### src/rtl/idma_mp_dist_midend.sv
// Steers single-region iDMA requests to one of NumBwPorts backends by region index
// and merges backend responses back into issue order through a FIFO of port indices.
package idma_mp_dist_pkg;
  typedef struct packed {
    logic [31:0] src_addr;
    logic [31:0] dst_addr;
    logic [31:0] length;
  } idma_req_t;

  typedef struct packed {
    logic [31:0] data;
    logic        error;
  } idma_rsp_t;
endpackage

module idma_mp_dist_midend #(
  parameter int unsigned          NumBwPorts     = 2,
  parameter int unsigned          RegionWidth    = 64,
  parameter int unsigned          AddrWidth      = 32,
  parameter logic [AddrWidth-1:0] RegionStart    = 32'h0000_0000,
  parameter logic [AddrWidth-1:0] RegionEnd      = 32'h1000_0000,
  parameter int unsigned          MaxOutstanding = 8,
  parameter type                  idma_req_t     = idma_mp_dist_pkg::idma_req_t,
  parameter type                  idma_rsp_t     = idma_mp_dist_pkg::idma_rsp_t
) (
  input  logic                  clk_i,
  input  logic                  rst_ni,
  input  idma_req_t             idma_req_i,
  input  logic                  idma_req_valid_i,
  output logic                  idma_req_ready_o,
  output idma_rsp_t             idma_rsp_o,
  output logic                  idma_rsp_valid_o,
  input  logic                  idma_rsp_ready_i,
  output idma_req_t             idma_req_o       [NumBwPorts],
  output logic [NumBwPorts-1:0] idma_req_valid_o,
  input  logic [NumBwPorts-1:0] idma_req_ready_i,
  input  idma_rsp_t             idma_rsp_i       [NumBwPorts],
  input  logic [NumBwPorts-1:0] idma_rsp_valid_i,
  output logic [NumBwPorts-1:0] idma_rsp_ready_o,
  output logic                  busy_o
);

  localparam int unsigned RB = $clog2(RegionWidth);
  localparam int unsigned PB = $clog2(NumBwPorts);
  localparam int unsigned CW = $clog2(MaxOutstanding + 1);
  localparam int unsigned PW = (MaxOutstanding > 1) ? $clog2(MaxOutstanding) : 1;

  // Handshake rule on every channel: a transfer happens in the cycle where valid and
  // ready are both high; valid never waits on ready, ready never waits on valid.

  logic [AddrWidth-1:0] src_off;
  logic                 src_in_range;
  logic [RB+PB-1:0]     sel_addr;
  logic [PB-1:0]        sel;
  logic [PB-1:0]        head;
  logic                 full, empty, push, pop;

  logic [PB-1:0] mem_q [MaxOutstanding];
  logic [PW-1:0] wr_ptr_q, rd_ptr_q;
  logic [CW-1:0] count_q, count_d;

  // One unsigned compare covers both bounds of the distributed window.
  assign src_off      = AddrWidth'(idma_req_i.src_addr) - RegionStart;
  assign src_in_range = src_off < (RegionEnd - RegionStart);
  assign sel_addr     = src_in_range ? idma_req_i.src_addr[RB+PB-1:0]
                                     : idma_req_i.dst_addr[RB+PB-1:0];
  assign sel          = sel_addr[RB +: PB];

  assign full  = (count_q == CW'(MaxOutstanding));
  assign empty = (count_q == '0);
  assign head  = mem_q[rd_ptr_q];

  assign idma_req_ready_o = idma_req_ready_i[sel] & ~full;
  assign idma_rsp_o       = idma_rsp_i[head];
  assign idma_rsp_valid_o = ~empty & idma_rsp_valid_i[head];
  assign busy_o           = ~empty;

  assign push = idma_req_valid_i & idma_req_ready_o;
  assign pop  = idma_rsp_valid_o & idma_rsp_ready_i;

  always_comb begin
    for (int unsigned p = 0; p < NumBwPorts; p++) begin
      idma_req_o[p]       = idma_req_i;
      idma_req_valid_o[p] = idma_req_valid_i & ~full & (sel == PB'(p));
      idma_rsp_ready_o[p] = ~empty & idma_rsp_ready_i & (head == PB'(p));
    end
  end

  function automatic logic [PW-1:0] ptr_inc(input logic [PW-1:0] ptr);
    return (ptr == PW'(MaxOutstanding - 1)) ? '0 : ptr + PW'(1);
  endfunction

  always_comb begin
    count_d = count_q;
    case ({push, pop})
      2'b10:   count_d = count_q + CW'(1);
      2'b01:   count_d = count_q - CW'(1);
      default: count_d = count_q;
    endcase
  end

  always_ff @(posedge clk_i or negedge rst_ni) begin
    if (!rst_ni) begin
      wr_ptr_q <= '0;
      rd_ptr_q <= '0;
      count_q  <= '0;
      for (int unsigned i = 0; i < MaxOutstanding; i++) mem_q[i] <= '0;
    end else begin
      count_q <= count_d;
      if (push) begin
        mem_q[wr_ptr_q] <= sel;
        wr_ptr_q        <= ptr_inc(wr_ptr_q);
      end
      if (pop) rd_ptr_q <= ptr_inc(rd_ptr_q);
    end
  end

  logic [AddrWidth-1:0] region_end_off;
  assign region_end_off = AddrWidth'(sel_addr[RB-1:0]) + AddrWidth'(idma_req_i.length);

  a_no_region_cross: assert property (@(posedge clk_i) disable iff (!rst_ni)
    (idma_req_valid_i && idma_req_i.length != '0) |-> region_end_off <= AddrWidth'(RegionWidth));

  a_no_rsp_when_empty: assert property (@(posedge clk_i) disable iff (!rst_ni)
    empty |-> (idma_rsp_valid_i == '0));

endmodule

### config.mk
export PLATFORM = asap7
export DESIGN_NAME = idma_mp_dist_midend
export DESIGN_NICKNAME = d
export VERILOG_FILES = /design/src/rtl/idma_mp_dist_midend.sv
export SDC_FILE = /design/constraint.sdc
export NUM_CORES = 1
export LEC_CHECK = 0
export BUFFER_PORTS_ARGS = -buffer_cell BUFx2_ASAP7_75t_R
export CAP_MARGIN = 10
export CORE_MARGIN = 1.2
export CORE_UTILIZATION = 25
export CORNER = TC
export CTS_CLUSTER_SIZE = 24
export DETAILED_ROUTE_END_ITERATION = 10
export PLACE_DENSITY = 0.66
export RECOVER_POWER = 100
export REMOVE_ABC_BUFFERS = 1
export SLEW_MARGIN = 5
export SYNTH_ARGS = -nofsm -noshare
export SYNTH_HDL_FRONTEND = slang
export SYNTH_SLANG_ARGS = --single-unit
### constraint.sdc
# times in ps, capacitances in fF
create_clock -name clk_i -period 384 [get_ports clk_i]
set_input_delay 19.2 -clock clk_i [delete_from_list [all_inputs] [get_ports clk_i]]
set_output_delay 19.2 -clock clk_i [all_outputs]
set_load 10 [all_outputs]
### After elaboration in Yosys (flattened, before gate mapping)

Index checks and enable logic that the tools add are counted.

| storage, ports and cells | value |
|---|---|
| bits of input ports | 170 |
| output and inout bits | 232 |
| register bits after elaboration | 18 |
| logic and storage cells | 64 |

| cells by class | value |
|---|---|
| reductions and logical operators | 3 |
| bitwise operators | 17 |
| eq/ne operators | 5 |
| $lt $le $gt $ge | 7 |
| add/sub/neg operators | 4 |
| muxes and demuxes | 17 |

Operator list:

| cell | number |
|---|---|
| 33-bit 2-to-1 mux | 3 |
| 32-bit by 29-bit < comparator with 1-bit output, second input constant | 1 |
| 1-bit AND | 10 |
| 8-bit bitwise mux | 1 |
| 4-bit >= comparator, second input constant | 2 |
| 3-bit inverter with 4-bit output | 2 |
| 4-bit case mux with 2 select lines | 1 |
| 1-bit 2-to-1 mux | 7 |
| 7-bit 2-to-1 mux | 1 |
| 3-bit by 1-bit adder with 3-bit output, second input constant | 2 |
| 3-bit == test, second input constant | 2 |
| 3-bit 2-to-1 mux | 2 |
| 4-bit by 1-bit adder with 4-bit output, second input constant | 1 |
| 4-bit == test, second input constant | 1 |
| 4-bit zero test | 1 |
| 1-bit by 2-bit < comparator with 1-bit output, second input constant | 2 |
| 4-bit by 1-bit < comparator with 1-bit output, second input constant | 1 |
| 1-bit inverter | 4 |
| 4-bit by 1-bit subtractor with 4-bit output, second input constant | 1 |
| 1-bit binary-select mux with 3-bit select | 1 |
| 1-bit demux with 3-bit select | 1 |
| 2-bit by 1-bit == test with 1-bit output, second input constant | 1 |
| 2-bit == test, second input constant | 1 |
| 2-bit >= comparator, second input constant | 1 |
| 3 further kinds | 3 |

### Depth between registers and ports, before layout

Gate-level depths: netlist of run 1.

| depth | value |
|---|---|
| word-level depth | 10 |
| depth in mapped cells | 10 |
| gate-level depth less buffers | 9 |

### Least setup slack after synthesis of run 1

Ideal clock, no wire load.

| timing path | value |
|---|---|
| path kind | flip-flop to flip-flop |
| start point | register count_q[1] |
| end point | register count_q[2] |
| path slack | 2.3 ps |
| cell stages (with the launch flop) | 10 |
| arrival time | 353.6 ps |
| data required time | 355.9 ps |
| period minus slack after synthesis | 381.7 ps |
| setup time | 28.1 ps |
| path buffers | 0 |
| cell sequence | DFFASRHQNx1 -> AND3x1 -> NAND2x1 -> NAND2x1 -> OR4x2 -> AOI21x1 -> FAx1 -> AOI21x1 -> AO22x2 -> XNOR2x1 |

| on the way | value |
|---|---|
| cells in the longest elaborated chain, start to end | 6 |
| elaborated cells on any way between the ends | 14 |
| those cells by class | 2 x add/sub; 3 x eq/ne; 1 x mux; 6 x bitwise; 2 x reduce/logical |

RTL lines:

| element | line | source |
|---|---|---|
| start, declared | 60 | `logic [CW-1:0] count_q, count_d;` |
| start signal, assigned | 109 | `count_q <= count_d;` |
| 4-bit zero test (*) | 70 | `assign empty = (count_q == '0);` |
| 1-bit inverter (*) | - |  |
| named net busy_o | 40 | `output logic busy_o` |
| 1-bit AND (*) | 75 | `assign idma_rsp_valid_o = ~empty & idma_rsp_valid_i[head];` |
| 1-bit AND (*) | 79 | `assign pop = idma_rsp_valid_o & idma_rsp_ready_i;` |
| 2-bit by 1-bit == test with 1-bit output or 2-bit == test (tied branches) | 95 | `case ({push, pop})` |
| 4-bit case mux with 2 select lines or 2-bit nonzero test (tied branches) | - |  |

Mark *: on every way through the listed nets, which the timed path passes. The rest lies on a longest branch.
A chain may end at the register's enable or synchronous reset.

==> metrics.md, run 1 <==
| Metric | Value |
|---|---|
| Outcome | `finished, final reports clean` |
| Clock Tree Root | `BUFx4` |
| Internal portion of total power | `0.000449 W` |
| Synth Flop Type | `DFFASRHQNx1` |
| Maximum frequency from static timing analysis | `2660 MHz` |
| Critical Path AT | `357 ps` |
| Max-cap violation count | `0` |
| Most frequent cells after synthesis | `206 x BUFx2, 42 x AND3x1, 39 x AO21x1` |
| Via count of the first global-routing pass | `3060` |
| Clock share of power | `0.036` |
| Area growth syn-to-layout | `-0.940%` |
| FF+latch count, synth | `18` |
| Kind of start point of the critical path | `flip-flop` |
| Mean Syn Cell Area | `0.0956 sq um` |
| Number of filler instances in the final layout | `658` |
| Register area share after synthesis | `0.176` |
| Source-to-sink clock delay at the later pin of the worst-skew pair | `52 ps` |
| Layout cell share with drive strength beyond 1 | `0.511` |
| Width of the chip | `14.8 um` |
| Core Footprint | `150 sq um` |
| Clock period minus final worst setup slack | `376 ps` |
| Area of the die | `220 sq um` |
| DRT Wirelength | `2630 um` |
| DRT Pass-1 Iters | `4` |
| Largest family of logic cells by synthesized area | `buffers and inverters` |
| Tot Pwr | `0.00112 W` |
| Max-slew headroom | `0.745` |
| Ys Warns | `1` |
| Floorplan die height | `14.8 um` |
| Final-stage net count | `534` |
| Rows | `45` |
| M3 WL post-DR | `538 um` |
| Number of instances in the synthesized netlist | `405` |
| Arithmetic-cell share of the synthesized area counting full adders, half adders and majority gates | `0.00527` |
| Pin count of the biggest net entering global routing | `22` |
| Via/cell ratio | `7.41` |
| XOR/XNOR share of the synthesized area | `0.0297` |
| Number of remaining DRC errors | `0` |
| Number of hold violations in the final report | `0` |
| Cell Area, Synth | `38.7 sq um` |
| Post-route ant nets | `0` |
| Total number of H-tree levels | `1` |
| Part of the total power dissipated in combinational logic | `0.846` |
| Compound-gate portion of the synthesized area | `0.161` |
| Max rail drop VDD | `0.00412 V` |
| Crit Path Category | `flip-flop to output port` |
| Post-placement setup slack | `6.91 ps` |
| Switching power | `0.000671 W` |
| M2 Wirelength | `352 um` |
| Tightest Hold Check Type | `input port to async pin` |
| CTS tree | `done` |
| RSZ-0062 raised after global routing | `false` |
| M4 wire len | `824 um` |
| Clock Sink Count | `18` |
| Grt ovf | `0` |
| Simple logic cell fraction of the synthesized area | `0.218` |
| Final HPWL from detailed placement | `2430 um` |
| Fraction of registers with async set or reset after synthesis | `1.00` |
| Worst Setup Slack, final | `7.90 ps` |
| Worst-Margin Slew | `81.7 ps` |
| Clock-pin slew on the worst setup and hold paths | `20 ps` |
| First-pass GRT wire length | `3220 um` |
| Power share of the sequential group | `0.118` |
| Number of ports placed on the die boundary | `402` |
| Final worst-path cycle share | `0.979` |
| Average wire per cell in the routed design | `5.81 um` |
| Number of clock buffers inserted by TritonCTS | `3` |
| Via count | `3350` |
| Static leakage power | `28.2 nW` |
| # port buffers | `131` |
| Buffer levels on the longest clock path | `2` |
| Number of setup violations in the final report | `0` |
| Pwr per Cell Area | `29200 nW/um^2` |
| Routability-driven placement congestion ratio | `0.639` |
| Req. time, crit path | `365 ps` |
| Largest clock skew in the final design | `3.60 ps` |
| Fin util | `0.255` |
| Yosys top cell by area | `BUFx2` |
| Global router's overall resource usage | `0.137` |
| Final slew viol count | `0` |
| Synth top area share | `0.388` |
| Starting density of the core | `0.258` |
| Top post-synthesis cells by area | `BUFx2 39%, DFFASRHQNx1 18%, AND3x1 9.5%` |
| Iteration-0 DRC Markers | `36` |
| Capturing element type of the critical path | `output port` |
| Worst-path fanout max | `19` |
| Cell with the most instances after synthesis | `BUFx2` |
| Post-synthesis cell type count | `29` |
| Switching share of power | `0.599` |
| Antenna diode instance count | `0` |
## layer usage
metal,share of wire,global-route usage,up-vias
M1,-,-,1024
M2,0.13,0.100,1432
M3,0.20,0.122,396
M4,0.31,0.235,363
M5,0.25,0.203,97
M6,0.069,0.0926,38
M7,0.026,0.0315,-
## power groups by stage
stage / combinational (W) / clock (W) / sequential, W
floorplan: 0.000714 / 0 / 0.000135
global placement: 0.000916 / 0 / 0.000137
detailed placement: 0.000921 / 0 / 0.000137
CTS: 0.000934 / 0.0000405 / 0.000132
global route: 0.000976 / 0.0000424 / 0.000134
finish: 0.000948 / 0.0000402 / 0.000132
## through the flow
stage | instance area, sq um | cells | hold WS [ps] | setup TNS (ps)
final | 38.4 | 452 | 6.16 | 0
after global routing | 38.4 | 452 | 8.26 | 0
after CTS | 38.1 | 452 | 6.75 | 0
after detailed placement | 37.3 | 445 | 33.2 | 0
after global placement | 37.3 | 445 | 32.5 | 0
after floorplan | 24.4 | 215 | -1.96 | -2879
## critical path: stages, from the launching register on
cell and delay [ps]:
DFFASRHQNx1 60, BUFx6f 24, NAND2x1 10, OA211x2 41
OR3x1 42, BUFx5 38, AND3x1 25, AO21x1 21
BUFx2 35
## registers in the layout, summed over array words and instances (netlist names)
register and cells:
rd_ptr_q 3, mem_q 8, wr_ptr_q 3, count_q 4
## layout by cell type, fill, tap and decap left out, types with 4 or more instances in the layout
cell type	synthesis	layout
OA21x2	9	9
TIEHIx1	1	18
AND3x1	42	42
NAND2x1	15	15
BUFx2	206	123
OR3x1	6	6
AO21x1	39	39
INVx1	17	17
OA211x2	8	8
DFFASRHQNx1	18	18
AND2x2	6	6
XNOR2x2	4	4
BUFx3	1	16
NOR2x1	4	4
OAI21x1	4	4
## what timing repair did
| item | 4_1_cts | 5_1_grt |
|---|---|---|
| setup buffers | 1 | 0 |
| resized for setup | 1 | 16 |
| pin swaps | 0 | 0 |
| hold buffers | 2 | 0 |
| endpoints found under the hold margin | 18 | 0 |
| setup endpoints to repair | 22 | 22 |
## layout make-up
cell class	instances	area (sq um)	share of cell area
Clock buffer	4	0.481	0.0125
Inverter	17	0.744	0.0194
Multi-Input combinational cell	162	16.0	0.417
Sequential cell	18	6.82	0.178
Tap cell	90	2.62	0.0684
Tie cell	18	0.787	0.0205
Timing Repair Buffer	143	10.9	0.284
## kinds of logic (layout without fill, tap and decap cells)
group,Yosys count,after routing
AO/OA/AOI/OAI,64,64
AND/OR/NAND/NOR,90,90
flip-flops,18,18
adder cells (fa/ha/maj),1,1
XOR/XNOR,7,7
other,1,18
buffers and inverters,224,164
## worst paths after layout
kind | to | depth (start not counted) | slack [ps] | startpoint
setup reg to reg | count_q[2]$_DFFE_PN0P_ | 9 | 22 | count_q[2]$_DFFE_PN0P_
hold reg to reg | count_q[1]$_DFFE_PN0P_ | 1 | 71 | count_q[1]$_DFFE_PN0P_
max in group asynchronous | mem_q[1]$_DFFE_PN0P_ | 3 | 356 | rst_ni
hold / removal | mem_q[3]$_DFFE_PN0P_ | 3 | 6 | rst_ni
setup / recovery | idma_rsp_o[18] | 8 | 8 | rd_ptr_q[2]$_DFFE_PN0P_
min in group clk_i | idma_req_o[103] | 0 | 39 | idma_req_i[7]
No activity file was read; power rests on OpenSTA's default activity.
==> run 2, diff against run 1 <==
==> constraint.sdc (replaced) <==
# times in ps, capacitances in fF
create_clock -name clk_i -period 385 [get_ports clk_i]
set_input_delay 19.25 -clock clk_i [delete_from_list [all_inputs] [get_ports clk_i]]
set_output_delay 19.25 -clock clk_i [all_outputs]
set_load 1 [all_outputs]
==> run 2 against run 1 <==
Compared with the run above:
- die area unchanged
- count of clock-buffer cells in the layout down 1
- clock skew is 0.61 ps lower
- first-iteration DRC count is 14% higher
==> metrics.md, run 2 (synthesis results as in run 1) <==
| Metric | Value |
|---|---|
| Outcome | `finished, final reports clean` |
| Via count of the first global-routing pass | `3049 (-0.36%)` |
| CTS tree | `done` |
| Highest-count cells in the layout ignoring fill and taps | `135 x BUFx2, 42 x AND3x1, 39 x AO21x1` |
| Total Negative Setup Slacks | `0 ps (unchanged)` |
| Via/cell ratio | `7.38 (-0.47%)` |
| Slack of the worst reg-to-reg path | `34 ps (+12 ps)` |
| Total number of H-tree levels | `1 (unchanged)` |
| Rows | `45 (unchanged)` |
| Final slew viol count | `0 (unchanged)` |
| Width of the chip | `14.8 um (unchanged)` |
| Cell depth of the worst flop-to-flop path | `9 (unchanged)` |
| Worst-path fanout max | `14 (-5)` |
| Number of hold violations in the final report | `0 (unchanged)` |
| Number of flip-flops in the largest register | `8 (unchanged)` |
| Starting density of the core | `0.258 (unchanged)` |
| Kind of start point of the critical path | `flip-flop` |
| Worst reg2reg startpoint | `count_q[2]$_DFFE_PN0P_` |
| Tot Pwr | `0.000751 W (-33%)` |
| Area growth syn-to-layout | `-1.17%` |
| M4 wire len | `829 um (+0.61%)` |
| DRT Pass-1 Iters | `3 (-1)` |
| Max-cap violation count | `0 (unchanged)` |
| Instance count after placement with tap cells included | `445 (unchanged)` |
| Final worst-path cycle share | `0.945` |
| Number of remaining DRC errors | `0 (unchanged)` |
| Area of the die | `220 sq um (unchanged)` |
| Floorplan die height | `14.8 um (unchanged)` |
| Clock-pin slew on the worst setup and hold paths | `20 ps (about the same)` |
| M3 WL post-DR | `551 um (+2.4%)` |
| Critical Path AT | `345 ps (-12 ps)` |
| Buffer levels on the longest clock path | `2 (unchanged)` |
| Clock Tree Root | `BUFx4` |
| Post-route ant nets | `0 (unchanged)` |
| Final-stage net count | `537 (+0.56%)` |
| Worst-Margin Slew | `81.5 ps (-0.199 ps)` |
| Clock period minus final worst setup slack | `364 ps` |
| Source-to-sink clock delay at the later pin of the worst-skew pair | `51 ps (about the same)` |
| Largest reg by FF count | `mem_q` |
| Core Footprint | `150 sq um (unchanged)` |
| # port buffers | `131 (unchanged)` |
| Grt ovf | `0 (unchanged)` |
| Number of setup violations in the final report | `0 (unchanged)` |
| Number of clock buffers inserted by TritonCTS | `3 (unchanged)` |
| Static leakage power | `27.9 nW (-0.88%)` |
| Crit Path Category | `flip-flop to output port` |
| Pwr per Cell Area | `19600 nW/um^2 (-33%)` |
| Global router's overall resource usage | `0.138 (+0.000411)` |
| Pin count of the biggest net entering global routing | `22 (unchanged)` |
| Largest clock skew in the final design | `2.99 ps (-0.613 ps)` |
| RSZ-0062 raised after global routing | `false` |
| Iteration-0 DRC Markers | `41 (+14%)` |
| Layout cell share with drive strength beyond 1 | `0.514 (+0.00269)` |
| Non-filler instance count after layout | `454 (+0.44%)` |
| DRT Wirelength | `2630 um (+0.19%)` |
| Final HPWL from detailed placement | `2430 um (about the same)` |
| Routability-driven placement congestion ratio | `0.629 (-1.6%)` |
| Largest registers in the final layout | `mem_q x8, count_q x4` |
| Tightest Hold Check Type | `input port to async pin` |
| Req. time, crit path | `366 ps (about the same)` |
| Max rail drop VDD | `0.00299 V (-27%)` |
| Antenna diode instance count | `0 (unchanged)` |
| M2 Wirelength | `352 um (unchanged)` |
| Max-slew headroom | `0.745 (about the same)` |
| Average wire per cell in the routed design | `5.80 um (-0.25%)` |
| Capturing element type of the critical path | `output port` |
| First-pass GRT wire length | `3250 um (+0.81%)` |
| Via count | `3349 (-0.030%)` |
| Clock Sink Count | `18 (unchanged)` |
| Most common library cell in the layout ignoring fill and taps | `BUFx2` |
| Crit Reg-Reg Endpoint | `count_q[2]$_DFFE_PN0P_` |
| Maximum frequency from static timing analysis | `2750 MHz` |
| Number of ports placed on the die boundary | `402 (unchanged)` |
-- run 2: worst max path at each step --
stage / end / slack, ps / cells after the start / from
2_1_floorplan: idma_rsp_valid_o / -63 / 6 / rd_ptr_q[2]$_DFFE_PN0P_
3_3_place_gp: count_q[2]$_DFFE_PN0P_ / 27 / 9 / rd_ptr_q[2]$_DFFE_PN0P_
3_5_place_dp: count_q[2]$_DFFE_PN0P_ / 19 / 9 / rd_ptr_q[2]$_DFFE_PN0P_
4_1_cts: idma_rsp_valid_o / 2 / 9 / rd_ptr_q[2]$_DFFE_PN0P_
5_1_grt: idma_rsp_valid_o / 9 / 9 / rd_ptr_q[2]$_DFFE_PN0P_
6_report: idma_rsp_valid_o / 21 / 9 / rd_ptr_q[2]$_DFFE_PN0P_
-- run 2: what timing repair did --
item                                   CTS  global route
endpoints found under the hold margin   18             0
cloned                                   0             0
setup buffers                            1             3
pin swaps                                0             2
setup endpoints to repair               35            22
hold buffers                             2             0
resized for setup                        2             0
-- run 2: worst max-delay path, stage by stage (launching register included) --
cell,delay [ps]
DFFASRHQNx1,61
BUFx6f,24
NAND2x1,10
OA211x2,42
OR3x2,44
NAND2x1,18
BUFx3,32
AO21x1,24
AND2x2,19
BUFx2,19
-- run 2: per-stage QoR --
stage,worst slack [ps],hold WS [ps],cell area [sq um],util
floorplan,-63.0,-1.91,24.4,-
CTS,2.03,6.82,38.1,0.253
detailed placement,19.1,33.5,37.4,0.249
finish,21.1,5.93,38.3,0.255
global route,8.92,7.65,38.3,0.255
global placement,27.3,32.9,37.4,0.249
-- run 2: where the power goes --
| part | switching (W) | leakage (nW) | internal (W) | total [W] |
|---|---|---|---|---|
| sequential | 0.0000313 | 3.32 | 0.000100 | 0.000131 |
| clock | 0.0000162 | 0.358 | 0.0000142 | 0.0000304 |
| combinational | 0.000275 | 24.3 | 0.000314 | 0.000589 |
| total | 0.000323 | 27.9 | 0.000428 | 0.000751 |
-- run 2: cell type report --
class	instances	area, sq um
tie	18	0.787
tap	90	2.62
sequential	18	6.82
timing repair buffer	146	11.0
inverter	17	0.744
clock buffer	3	0.306
fill	698	112
multi-input combinational	162	16.0
-- run 2: per-layer routing --
metal	vias up	track usage	part of all wire
M1	1028	-	-
M3	401	0.124	0.21
M5	95	0.201	0.25
M6	32	0.0937	0.068
M4	342	0.234	0.31
M7	-	0.0305	0.023
M2	1451	0.102	0.13
==> run 3, diff against run 2 <==
--- a/config.mk
+++ b/config.mk
@@ -12,7 +12,7 @@
 export CORNER = TC
 export CTS_CLUSTER_SIZE = 24
 export DETAILED_ROUTE_END_ITERATION = 10
-export PLACE_DENSITY = 0.66
+export PLACE_DENSITY = 0.69
 export RECOVER_POWER = 100
 export REMOVE_ABC_BUFFERS = 1
 export SLEW_MARGIN = 5
==> constraint.sdc (replaced) <==
# times in ps, capacitances in fF
create_clock -name clk_i -period 332 [get_ports clk_i]
set_input_delay 16.6 -clock clk_i [delete_from_list [all_inputs] [get_ports clk_i]]
set_output_delay 16.6 -clock clk_i [all_outputs]
set_load 1 [all_outputs]
==> run 3 against run 2 <==
Compared with the run above:
- the run now ends with setup timing unresolved
- first-iteration DRC count is 12% higher
- sequential power rose by 13%
- combinational power grew 23%
- die area did not move
- clock power up 52%
- routed wire length is 1.7% higher
- via count rose by 2.2%
- sequential share of layout area fell by 0.57 points
==> metrics.md, run 3 (synthesis results as in run 1) <==
| Metric | Value |
|---|---|
| Core Footprint | `150 sq um (unchanged)` |
| Post-Route Hold Slack | `2.72 ps (-3.21 ps)` |
| Crit Path Category | `flip-flop to output port` |
| Number of flip-flops in the largest register | `8 (unchanged)` |
| Critical path launch point | `rd_ptr_q[2]$_DFFE_PN0P_` |
| Worst reg2reg startpoint | `rd_ptr_q[2]$_DFFE_PN0P_` |
| Worst-Margin Slew | `80.4 ps (-1.05 ps)` |
| Post-route ant nets | `0 (unchanged)` |
| Slack of the worst reg-to-reg path | `-11 ps (-44 ps)` |
| Average wire per cell in the routed design | `5.75 um (-0.73%)` |
| Largest registers in the final layout | `mem_q x8, count_q x4` |
| Final std cell area, no fill | `39.5 sq um (+3.3%)` |
| # port buffers | `131 (unchanged)` |
| Rows | `45 (unchanged)` |
| Setup Buffers After CTS | `0 (-1)` |
| DRT Wirelength | `2680 um (+1.7%)` |
| Floorplan die height | `14.8 um (unchanged)` |
| Clock share of power | `0.050 (+0.009)` |
| Via count of the first global-routing pass | `3200 (+5.0%)` |
| Routability-driven placement congestion ratio | `0.624 (-0.80%)` |
| Req. time, crit path | `315 ps (-50 ps)` |
| CTS tree | `done` |
| Internal portion of total power | `0.000533 W (+24%)` |
| Highest-count cells in the layout ignoring fill and taps | `136 x BUFx2, 42 x AND3x1, 39 x AO21x1` |
| Placed standard-cell area | `38.4 sq um (+2.6%)` |
| Part of the total power dissipated in combinational logic | `0.789 (+0.004)` |
| Number of ports placed on the die boundary | `402 (unchanged)` |
| Via/cell ratio | `7.36 (-0.21%)` |
| Number of hold violations in the final report | `0 (unchanged)` |
| Pwr per Cell Area | `23200 nW/um^2 (+18%)` |
| Outcome | `finished, violations left` |
| Iteration-0 DRC Markers | `46 (+12%)` |
| Crit Reg-Reg Endpoint | `count_q[2]$_DFFE_PN0P_` |
| Flip-flop and latch area | `6.82 sq um (unchanged)` |
| Number of remaining DRC errors | `0 (unchanged)` |
| Kind of start point of the critical path | `flip-flop` |
| Clock Sink Count | `18 (unchanged)` |
| Power share of the sequential group | `0.161 (-0.014)` |
| Max rail drop VDD | `0.00418 V (+40%)` |
| Non-filler instance count after layout | `465 (+2.4%)` |
| Critical Path AT | `339 ps (-6 ps)` |
| Max-cap violation count | `0 (unchanged)` |
| Grt ovf | `0 (unchanged)` |
| Antenna diode instance count | `0 (unchanged)` |
| Number of clock buffers inserted by TritonCTS | `3 (unchanged)` |
| Largest clock skew in the final design | `3.40 ps (+0.417 ps)` |
| Cell depth of the worst flop-to-flop path | `10 (+1)` |
| Width of the chip | `14.8 um (unchanged)` |
| Largest reg by FF count | `mem_q` |
| Pin count of the biggest net entering global routing | `21 (-4.5%)` |
| Clock period minus final worst setup slack | `355 ps` |
| Capturing element type of the critical path | `output port` |
| Maximum frequency from static timing analysis | `2820 MHz` |
| First-pass GRT wire length | `3280 um (+0.99%)` |
| Via count | `3423 (+2.2%)` |
| Instance count after placement with tap cells included | `457 (+2.7%)` |
| Worst Setup Slack, final | `-23.1 ps (-44.2 ps)` |
| Max-slew headroom | `0.749 (+0.00329)` |
| Most common library cell in the layout ignoring fill and taps | `BUFx2` |
| Final HPWL from detailed placement | `2460 um (+0.96%)` |
| Global router's overall resource usage | `0.139 (+0.00146)` |
| Footprint of the multi-input gates | `16.1 sq um (+0.46%)` |
| Source-to-sink clock delay at the later pin of the worst-skew pair | `51 ps (about the same)` |
| Total number of H-tree levels | `1 (unchanged)` |
| Final worst-path cycle share | `1.07` |
| Final slew viol count | `0 (unchanged)` |
| RSZ-0062 raised after global routing | `true` |
| Starting density of the core | `0.258 (unchanged)` |
| Area of the die | `220 sq um (unchanged)` |
| Number of filler instances in the final layout | `667 (-4.4%)` |
| End of the critical path | `idma_rsp_o[27]` |
| Buffer levels on the longest clock path | `2 (unchanged)` |
| Final-stage net count | `547 (+1.9%)` |
| Switching power | `0.000385 W (+19%)` |
| Area growth syn-to-layout | `2.07%` |
| Clock-pin slew on the worst setup and hold paths | `21 ps (about the same)` |
| DRT Pass-1 Iters | `4 (+1)` |
| Static leakage power | `29.8 nW (+6.9%)` |
| Tightest Hold Check Type | `input port to async pin` |
| Post-placement setup slack | `-5.48 ps (-24.6 ps)` |
| Worst-path fanout max | `20 (+6)` |
| Failing checks | `setup timing` |
| Number of setup violations in the final report | `36 (+36)` |
| Switching share of power | `0.420 (-0.0102)` |
| Clock Tree Root | `BUFx4` |
| Layout cell share with drive strength beyond 1 | `0.531 (+0.0169)` |
## run 3: power by group through the flow
stage / sequential (W) / clock, W / combinational [W]
6_report: 0.000148 / 0.0000462 / 0.000725
3_5_place_dp: 0.000149 / 0 / 0.000685
3_3_place_gp: 0.000148 / 0 / 0.000680
2_1_floorplan: 0.000156 / 0 / 0.000427
5_1_grt: 0.000149 / 0.0000492 / 0.000757
4_1_cts: 0.000147 / 0.0000471 / 0.000726
## run 3: metrics by stage
stage | utilization | TNS [ps] | power (W)
floorplan | - | -3372 | 0.000582
global placement | 0.256 | -2.81 | 0.000828
detailed placement | 0.256 | -5.48 | 0.000834
CTS | 0.264 | -684 | 0.000920
global route | 0.263 | -1034 | 0.000955
finish | 0.263 | -690 | 0.000919
## run 3: routing by layer
metal | wire, um | share of wire | vias up | global-route usage
M7 | 99 | 0.037 | - | 0.0444
M6 | 197 | 0.074 | 38 | 0.100
M5 | 629 | 0.24 | 95 | 0.192
M4 | 815 | 0.30 | 336 | 0.227
M3 | 575 | 0.21 | 410 | 0.131
M2 | 360 | 0.13 | 1495 | 0.103
M1 | - | - | 1049 | -
## run 3: worst min path at each step
stage	from	to	slack, ps	depth (start not counted)
6_report	rst_ni	mem_q[1]$_DFFE_PN0P_	3	3
5_1_grt	rst_ni	wr_ptr_q[1]$_DFFE_PN0P_	5	3
4_1_cts	rst_ni	mem_q[1]$_DFFE_PN0P_	3	3
3_5_place_dp	rst_ni	wr_ptr_q[1]$_DFFE_PN0P_	31	1
3_3_place_gp	rst_ni	wr_ptr_q[1]$_DFFE_PN0P_	30	1
2_1_floorplan	rst_ni	count_q[0]$_DFFE_PN0P_	-5	0
## run 3: layout make-up
| class | instances | area share |
|---|---|---|
| Clock buffer | 4 | 0.0122 |
| Inverter | 17 | 0.0188 |
| Multi-Input combinational cell | 162 | 0.407 |
| Sequential cell | 18 | 0.173 |
| Tap cell | 90 | 0.0664 |
| Tie cell | 18 | 0.0199 |
| Timing Repair Buffer | 156 | 0.303 |
## run 3: what timing repair did
| item | CTS | global route |
|---|---|---|
| hold buffers | 2 | 0 |
| gates resized for setup | 16 | 1 |
| pin swaps | 4 | 1 |
| hold endpoints to repair | 18 | 0 |
| cloned | 2 | 0 |
| setup endpoints to repair | 36 | 40 |
## run 3: critical path, stage by stage, from the launching register on
cell         delay [ps]
DFFASRHQNx1          60
BUFx6f               24
NAND2x1               9
OA211x2              41
OR3x2                45
BUFx4f               32
AND3x1               25
AO21x1               23
BUFx2                21
